## config.mk

```make
export PLATFORM = asap7
export DESIGN_NAME = sccb_slave
export DESIGN_NICKNAME = d
export VERILOG_FILES = /design/src/rtl/sccb_slave_pkg.sv /design/src/rtl/sccb_slave_line_sync.sv /design/src/rtl/sccb_slave.sv
export SDC_FILE = /design/constraint.sdc
export NUM_CORES = 1
export LEC_CHECK = 0
export ABC_AREA = 1
export BUFFER_PORTS_ARGS = -buffer_cell BUFx2_ASAP7_75t_R
export CAP_MARGIN = 25
export CORE_MARGIN = 2
export CORE_UTILIZATION = 45
export CORNER = TC
export CTS_BUF_LIST = BUFx8_ASAP7_75t_R
export CTS_CLUSTER_DIAMETER = 30
export DETAILED_ROUTE_END_ITERATION = 12
export PLACE_DENSITY = 0.7
export REMOVE_ABC_BUFFERS = 1
export SYNTH_ARGS = -nofsm -noshare
export SYNTH_HDL_FRONTEND = slang
export SYNTH_HIERARCHICAL = 1
export SYNTH_MINIMUM_KEEP_SIZE = 0
export SYNTH_SLANG_ARGS = --single-unit
```

## constraint.sdc

```tcl
# times in ps, capacitances in fF
create_clock -name i_clk -period 330 [get_ports i_clk]
set_input_delay 0 -clock i_clk [delete_from_list [all_inputs] [get_ports i_clk]]
set_output_delay 0 -clock i_clk [all_outputs]
set_load 1 [all_outputs]
```

## src/rtl/sccb_slave_pkg.sv

```systemverilog
// Shared types and constants for the SCCB responder: FSM states, default device ID, and the ACK level.
`timescale 1ns/1ps
package sccb_slave_pkg;

    typedef enum logic [2:0] {
        ST_IDLE   = 3'd0,
        ST_ID     = 3'd1,
        ST_ADDR_H = 3'd2,
        ST_ADDR_L = 3'd3,
        ST_WDATA  = 3'd4,
        ST_RDATA  = 3'd5,
        ST_RD_NA  = 3'd6,
        ST_IGNORE = 3'd7
    } state_t;

    localparam logic [7:0] DEF_DEV_ADDR  = 8'h78;
    localparam logic       SCCB_ACK      = 1'b0;
    localparam logic [3:0] BITS_PER_BYTE = 4'd8;

    // The R/W bit (bit 0) never takes part in the ID comparison.
    function automatic logic id_match(input logic [7:0] id, input logic [7:0] dev);
        return (id | 8'h01) == (dev | 8'h01);
    endfunction

endpackage

```

## src/rtl/sccb_slave_line_sync.sv

```systemverilog
// Brings SIOC/SIOD into the i_clk domain and derives level plus rise/fall strobes for both lines.
`timescale 1ns/1ps
module sccb_slave_line_sync #(
    parameter int SYNC_STAGES = 2
) (
    input  logic i_clk,
    input  logic i_rst,
    input  logic i_sioc,
    input  logic i_siod,
    output logic o_sioc,
    output logic o_siod,
    output logic o_sioc_rise,
    output logic o_sioc_fall,
    output logic o_siod_rise,
    output logic o_siod_fall
);

    // Each stage carries {sioc, siod}; the last stage is the synchronized level.
    logic [SYNC_STAGES-1:0][1:0] sync_q, sync_d;
    logic [1:0]                  hist_q, hist_d;
    logic [1:0]                  level;

    always_comb begin
        sync_d = {sync_q[SYNC_STAGES-2:0], i_sioc, i_siod};
        hist_d = sync_q[SYNC_STAGES-1];
    end

    // NOTE: an idle bus is high, so the chain resets to 1 and no edge appears at reset release.
    always_ff @(posedge i_clk or posedge i_rst) begin
        if (i_rst) begin
            sync_q <= '1;
            hist_q <= 2'b11;
        end else begin
            sync_q <= sync_d;
            hist_q <= hist_d;
        end
    end

    assign level       = sync_q[SYNC_STAGES-1];
    assign o_sioc      = level[1];
    assign o_siod      = level[0];
    assign o_sioc_rise = level[1] & ~hist_q[1];
    assign o_sioc_fall = ~level[1] & hist_q[1];
    assign o_siod_rise = level[0] & ~hist_q[0];
    assign o_siod_fall = ~level[0] & hist_q[0];

endmodule

```

## src/rtl/sccb_slave.sv

```systemverilog
// SCCB responder: decodes 3-phase writes and 2-phase reads, drives ACK/read data on SIOD and
// presents a register-file write/read port with an auto-incrementing 16-bit address pointer.
`timescale 1ns/1ps
module sccb_slave
    import sccb_slave_pkg::*;
#(
    parameter logic [7:0] DEV_ADDR    = DEF_DEV_ADDR,
    parameter int         SYNC_STAGES = 2
) (
    input  logic        i_clk,
    input  logic        i_rst,
    input  logic        i_sioc,
    input  logic        i_siod_in,
    output logic        o_siod_oe,
    output logic        o_siod_out,
    output logic        o_wr_en,
    output logic [15:0] o_wr_addr,
    output logic [7:0]  o_wr_data,
    output logic        o_rd_req,
    output logic [15:0] o_rd_addr,
    input  logic [7:0]  i_rd_data,
    output logic        o_busy
);

    logic sioc, siod, sioc_rise, sioc_fall, siod_rise, siod_fall;
    logic start_det, stop_det, rx_state;
    logic [7:0] byte_in;

    state_t      state_q,    state_d;
    logic [3:0]  bit_cnt_q,  bit_cnt_d;
    logic [7:0]  shift_q,    shift_d;
    logic [15:0] ptr_q,      ptr_d;
    logic        ack_q,      ack_d;
    logic        rd_pend_q,  rd_pend_d;
    logic [7:0]  rd_shift_q, rd_shift_d;
    logic        oe_q,       oe_d;
    logic        out_q,      out_d;
    logic        busy_q,     busy_d;
    logic        wr_en_q,    wr_en_d;
    logic [15:0] wr_addr_q,  wr_addr_d;
    logic [7:0]  wr_data_q,  wr_data_d;
    logic        rd_req_q,   rd_req_d;
    logic [15:0] rd_addr_q,  rd_addr_d;

    sccb_slave_line_sync #(
        .SYNC_STAGES (SYNC_STAGES)
    ) u_line_sync (
        .i_clk       (i_clk),
        .i_rst       (i_rst),
        .i_sioc      (i_sioc),
        .i_siod      (i_siod_in),
        .o_sioc      (sioc),
        .o_siod      (siod),
        .o_sioc_rise (sioc_rise),
        .o_sioc_fall (sioc_fall),
        .o_siod_rise (siod_rise),
        .o_siod_fall (siod_fall)
    );

    assign start_det = siod_fall & sioc;
    assign stop_det  = siod_rise & sioc;
    assign rx_state  = (state_q == ST_ID)     || (state_q == ST_ADDR_H) ||
                       (state_q == ST_ADDR_L) || (state_q == ST_WDATA);
    assign byte_in   = {shift_q[6:0], siod};

    // ack_q marks an ACK slot (ours or the master's); the fall that closes it starts the next byte.
    always_comb begin
        // NOTE: every _d starts from its _q (pulses from 0) so no path leaves a latch behind.
        state_d    = state_q;
        bit_cnt_d  = bit_cnt_q;
        shift_d    = shift_q;
        ptr_d      = ptr_q;
        ack_d      = ack_q;
        rd_pend_d  = 1'b0;
        rd_shift_d = rd_shift_q;
        oe_d       = oe_q;
        out_d      = out_q;
        busy_d     = busy_q;
        wr_en_d    = 1'b0;
        wr_addr_d  = wr_addr_q;
        wr_data_d  = wr_data_q;
        rd_req_d   = 1'b0;
        rd_addr_d  = rd_addr_q;

        if (rd_pend_q) begin
            rd_shift_d = i_rd_data;
        end

        if (start_det) begin
            state_d   = ST_ID;
            bit_cnt_d = 4'd0;
            ack_d     = 1'b0;
            oe_d      = 1'b0;
            out_d     = 1'b0;
        end else if (stop_det) begin
            state_d   = ST_IDLE;
            bit_cnt_d = 4'd0;
            ack_d     = 1'b0;
            oe_d      = 1'b0;
            out_d     = 1'b0;
            busy_d    = 1'b0;
        end else if (sioc_rise) begin
            if (rx_state && !ack_q && (bit_cnt_q < BITS_PER_BYTE)) begin
                shift_d   = byte_in;
                bit_cnt_d = bit_cnt_q + 4'd1;
                if ((state_q == ST_WDATA) && (bit_cnt_q == BITS_PER_BYTE - 4'd1)) begin
                    wr_en_d   = 1'b1;
                    wr_addr_d = ptr_q;
                    wr_data_d = byte_in;
                    ptr_d     = ptr_q + 16'd1;
                end
            end else if (state_q == ST_RD_NA) begin
                if (siod) begin
                    state_d = ST_IGNORE;
                end else begin
                    ptr_d     = ptr_q + 16'd1;
                    rd_req_d  = 1'b1;
                    rd_addr_d = ptr_q + 16'd1;
                    rd_pend_d = 1'b1;
                    ack_d     = 1'b1;
                    state_d   = ST_RDATA;
                end
            end
        end else if (sioc_fall) begin
            if (ack_q) begin
                ack_d     = 1'b0;
                bit_cnt_d = 4'd0;
                if (state_q == ST_RDATA) begin
                    oe_d       = 1'b1;
                    out_d      = rd_shift_q[7];
                    rd_shift_d = {rd_shift_q[6:0], 1'b0};
                    bit_cnt_d  = 4'd1;
                end else begin
                    oe_d  = 1'b0;
                    out_d = 1'b0;
                end
            end else if (rx_state && (bit_cnt_q == BITS_PER_BYTE)) begin
                ack_d = 1'b1;
                oe_d  = 1'b1;
                out_d = SCCB_ACK;
                case (state_q)
                    ST_ID: begin
                        if (!id_match(shift_q, DEV_ADDR)) begin
                            state_d = ST_IGNORE;
                            ack_d   = 1'b0;
                            oe_d    = 1'b0;
                            busy_d  = 1'b0;
                        end else begin
                            busy_d = 1'b1;
                            if (shift_q[0]) begin
                                rd_req_d  = 1'b1;
                                rd_addr_d = ptr_q;
                                rd_pend_d = 1'b1;
                                state_d   = ST_RDATA;
                            end else begin
                                state_d = ST_ADDR_H;
                            end
                        end
                    end
                    ST_ADDR_H: begin
                        ptr_d[15:8] = shift_q;
                        state_d     = ST_ADDR_L;
                    end
                    ST_ADDR_L: begin
                        ptr_d[7:0] = shift_q;
                        state_d    = ST_WDATA;
                    end
                    default: begin
                        state_d = state_q;
                    end
                endcase
            end else if (state_q == ST_RDATA) begin
                if (bit_cnt_q < BITS_PER_BYTE) begin
                    out_d      = rd_shift_q[7];
                    rd_shift_d = {rd_shift_q[6:0], 1'b0};
                    bit_cnt_d  = bit_cnt_q + 4'd1;
                end else begin
                    oe_d      = 1'b0;
                    out_d     = 1'b0;
                    bit_cnt_d = 4'd0;
                    state_d   = ST_RD_NA;
                end
            end
        end
    end

    // NOTE: state uses non-blocking assignments so every flop samples pre-edge values.
    always_ff @(posedge i_clk or posedge i_rst) begin
        if (i_rst) begin
            state_q    <= ST_IDLE;
            bit_cnt_q  <= 4'd0;
            shift_q    <= 8'h00;
            ptr_q      <= 16'h0000;
            ack_q      <= 1'b0;
            rd_pend_q  <= 1'b0;
            rd_shift_q <= 8'h00;
            oe_q       <= 1'b0;
            out_q      <= 1'b0;
            busy_q     <= 1'b0;
            wr_en_q    <= 1'b0;
            wr_addr_q  <= 16'h0000;
            wr_data_q  <= 8'h00;
            rd_req_q   <= 1'b0;
            rd_addr_q  <= 16'h0000;
        end else begin
            state_q    <= state_d;
            bit_cnt_q  <= bit_cnt_d;
            shift_q    <= shift_d;
            ptr_q      <= ptr_d;
            ack_q      <= ack_d;
            rd_pend_q  <= rd_pend_d;
            rd_shift_q <= rd_shift_d;
            oe_q       <= oe_d;
            out_q      <= out_d;
            busy_q     <= busy_d;
            wr_en_q    <= wr_en_d;
            wr_addr_q  <= wr_addr_d;
            wr_data_q  <= wr_data_d;
            rd_req_q   <= rd_req_d;
            rd_addr_q  <= rd_addr_d;
        end
    end

    assign o_siod_oe  = oe_q;
    assign o_siod_out = out_q;
    assign o_busy     = busy_q;
    assign o_wr_en    = wr_en_q;
    assign o_wr_addr  = wr_addr_q;
    assign o_wr_data  = wr_data_q;
    assign o_rd_req   = rd_req_q;
    assign o_rd_addr  = rd_addr_q;

endmodule

```

==> results.md <==
* Commonest cells after routing, fill and taps aside: OAI21x1_ASAP7_75t_R (111), INVx1_ASAP7_75t_R (99), DFFASRHQNx1_ASAP7_75t_R (91), TIEHIx1_ASAP7_75t_R (91), BUFx2_ASAP7_75t_R (76)
* Clock net sink count at 91
* Wire length of the first global-routing pass at 2760 um
* Unrepaired setup endpoints after global routing: no
* Die width at approximately 18 um
* Crit path launch: state_q[1]$_DFFE_PP0P_
* Most common library cell in the layout ignoring fill and taps: OAI21x1_ASAP7_75t_R
* Clock insertion delay at the later pin of the skew report at 57 ps
* Total power density per cell area at 10500 mW/mm2
* Chip height at 17.7 um
* Number of inserted diodes at 0
* Pin count of the biggest net entering global routing at 57
* Worst-Margin Slew at 146 ps
* Slack of the worst reg-to-reg path at 13 ps
* Startpoint of the most critical register-to-register path: state_q[1]$_DFFE_PP0P_
* Wl on M2 at 678 um
* Top cell type's share of synthesized area at 0.406
* Number of buffers created by CTS at 9
* Post-DP Area at 97.1 um2
* Library cell appearing most often on the critical path: NAND2x1_ASAP7_75t_R
* Ratio of cells with drive above 1 in the final layout at 0.241
* Pins Over Slew Limit at 0
* Total power after layout at 1060 uW
* Max-cap violation count at 0
* Final period utilization at 0.960
* Starting Density at 0.460
* Worst path max stage delay at 89 ps
* Leak pwr at ~0.076 uW
* CTS clk-pin slew, worst paths at 17 ps
* Number of setup violations in the final report at 0
* Via count of the first global-routing pass at 5559
* Number of design rule violations left after detail routing at 0
* Relative slew margins at 0.545
* Cell chosen for the clock root: BUFx8_ASAP7_75t_R
* Max Fanout on Critical Path at 25
* Antenna-violating nets left at 0
* Tightest hold margin at 4.82 ps
* RR Endpoint: o_wr_addr[5]$_DFFE_PP0P_
* Post-detailed-placement half-perimeter wirelength at 1330 um
* Average wire length per cell after detail routing at 1.85 um
* M3 wire length at 831 um
* Startpoint type of the worst setup path: flop
* Vias per cell at 6.49
* Fill cell instance count of the final layout at a little under 1k
* CTS tree: done
* Total number of vias at 6006
* Cell area after technology mapping at 84.9 um2
* Number of unique standard cell types used by synthesis at 31
* CP arrival at 351 ps
* Cell depth of the worst flop-to-flop path at 8
* Hold Vio Cnt, Final at 0
* List of cells traversed by the critical path: NAND3x1 -> AOI21x1 -> NAND2x2 -> NOR2x2 -> NAND2x1 -> BUFx6f -> NAND2x1 -> OAI21x1
* VDD IR max at approximately 3.2 mV
* Die area at 315 um2
* Slowest library cell on the worst path: DFFASRHQNx1_ASAP7_75t_R
* Warnings, synthesis at 33
* I/O pin count at 57
* Final critical path time including I/O delays and setup at 317 ps
* Layout net count at 833
* Highest achievable clock rate at around 3200 MHz
* Mapped Cells at around 630
* Post-synthesis sequential element count at 91
* Final std cell area, no fill at between 100 and 150 um2
* Violation count after the first detailed-routing iteration at approximately 130
* Nature of the critical path endpoint: flop
* Clock Tree Buf Depth at 2
* Gr usage total at 0.0666
* Post-synthesis cell type with the largest combined area: DFFASRHQNx1_ASAP7_75t_R
* M4 WL post-DR at 152 um
* Final standard cell utilization of the core at 0.548
* Syn Area/Cell at 0.134 um2
* First-pass iteration count of the detailed router at 4
* Area growth, synth to finish at 19.1%
* H-tree Lvls at 3
* Largest cells by area after synthesis: DFFASRHQNx1_ASAP7_75t_R (41%), OAI21x1_ASAP7_75t_R (15%), NOR2x1_ASAP7_75t_R (7.6%)
* WS Path Type: reg2reg
* Status: finished clean
* Total negative slack for setup checks at 0 ps
* Placeable core area at 184 um2
* Placement Rows at 50
* Overflow left after global routing at 0
* CP Data Required Time at 365 ps
* Worst-case clock skew at 4.86 ps
* Sequential share of the synthesized area at 0.406
* Final wirelength at ~1700 um
* Port-buffer cells at 56
* Routability Congestion at 0.586
* HP Class: in2async
## worst max-delay path by stage
stage                          endpoint  cells after the start
4_1_cts            ptr_q[1]$_DFFE_PP0P_                      9
5_1_grt           ptr_q[13]$_DFFE_PP0P_                     10
2_1_floorplan  o_rd_addr[1]$_DFFE_PP0P_                      9
3_3_place_gp    rd_shift_q[7]$_DFF_PP0_                      9
3_5_place_dp    rd_shift_q[4]$_DFF_PP0_                      9
6_report       o_wr_addr[5]$_DFFE_PP0P_                      8
## through the flow
stage | setup WS [ps] | std cells
after floorplan | -319 | 694
after global placement | -2.41 | 889
after detailed placement | -7.62 | 889
after CTS | 5.80 | 925
after global routing | 2.61 | 926
final | 13.4 | 926
## registers in the layout, indices dropped and copies added (netlist names)
signal              count
o_rd_req                1
ack_q                   1
o_wr_en                 1
ptr_q                  16
o_rd_addr              16
o_wr_addr              16
o_busy                  1
o_siod_out              1
u_line_sync/sync_d      2
u_line_sync/hist_d      2
o_wr_data               8
shift_q                 8
state_q                 3
o_siod_oe               1
rd_shift_q              8
u_line_sync/hist_q      2
bit_cnt_q               4
## synthesized netlist by cell type (all sizes together)
cell / instances
OA21: 15
INV: 108
AO21: 22
NAND3: 6
AOI21: 33
BUF: 28
OA211: 8
DFFASRHQN: 91
AOI22: 5
AND4: 1
TIEHI: 2
XOR2: 1
AND3: 12
AND2: 15
NOR3: 9
OA22: 5
NAND2: 71
OAI21: 111
XNOR2: 1
OAI22: 3
OR3: 6
NOR2: 80
## worst max-delay path: cells and delay by family, from the launching register on
kind	cells	cell delay [ps]
DFF	1	89
buffers and inverters	1	32
and+or+nand+nor	5	123
AOI/OAI and AO/OA	2	34
## cells by family (layout without fill, tap and decap cells)
| kind of cell | count (synthesis) | in the layout | synth area share |
|---|---|---|---|
| buffers and inverters | 136 | 240 | 0.0902 |
| flip-flops | 91 | 91 | 0.406 |
| XOR/XNOR | 2 | 2 | 0.00378 |
| AND/OR/NAND/NOR | 200 | 200 | 0.227 |
| other | 2 | 91 | 0.00103 |
| AO/OA/AOI/OAI | 202 | 202 | 0.272 |
## per-layer routing
layer  global-route usage  vias to the layer above  part of all wire
M7                      0                        -                 0
M6                      0                        0                 0
M5                 0.0215                        0             0.029
M4                 0.0174                       46             0.089
M3                  0.131                      281              0.49
M2                  0.154                     3373              0.40
M1                      -                     2306                 -
## power breakdown
group	internal (uW)	switching [uW]
clock	111	119
sequential	331	66.0
combinational	176	261
## what timing repair did
| action | CTS | global route |
|---|---|---|
| setup buffers | 0 | 1 |
| setup endpoints to repair | 10 | 16 |
| hold buffers | 20 | 0 |
| resized for setup | 1 | 4 |
| endpoints found under the hold margin | 45 | 0 |
## cell type report
type | instances | area (um2) | share of cell area
Tap cell | 100 | 2.92 | 0.0288
Timing Repair Buffer | 116 | 9.71 | 0.0960
Clock inverter | 6 | 0.481 | 0.00476
Multi-Input combinational cell | 404 | 42.8 | 0.424
Clock buffer | 10 | 1.75 | 0.0173
Inverter | 108 | 4.94 | 0.0489
Sequential cell | 91 | 34.5 | 0.341
Tie cell | 91 | 3.98 | 0.0394
No activity file was read; power rests on OpenSTA's default activity.
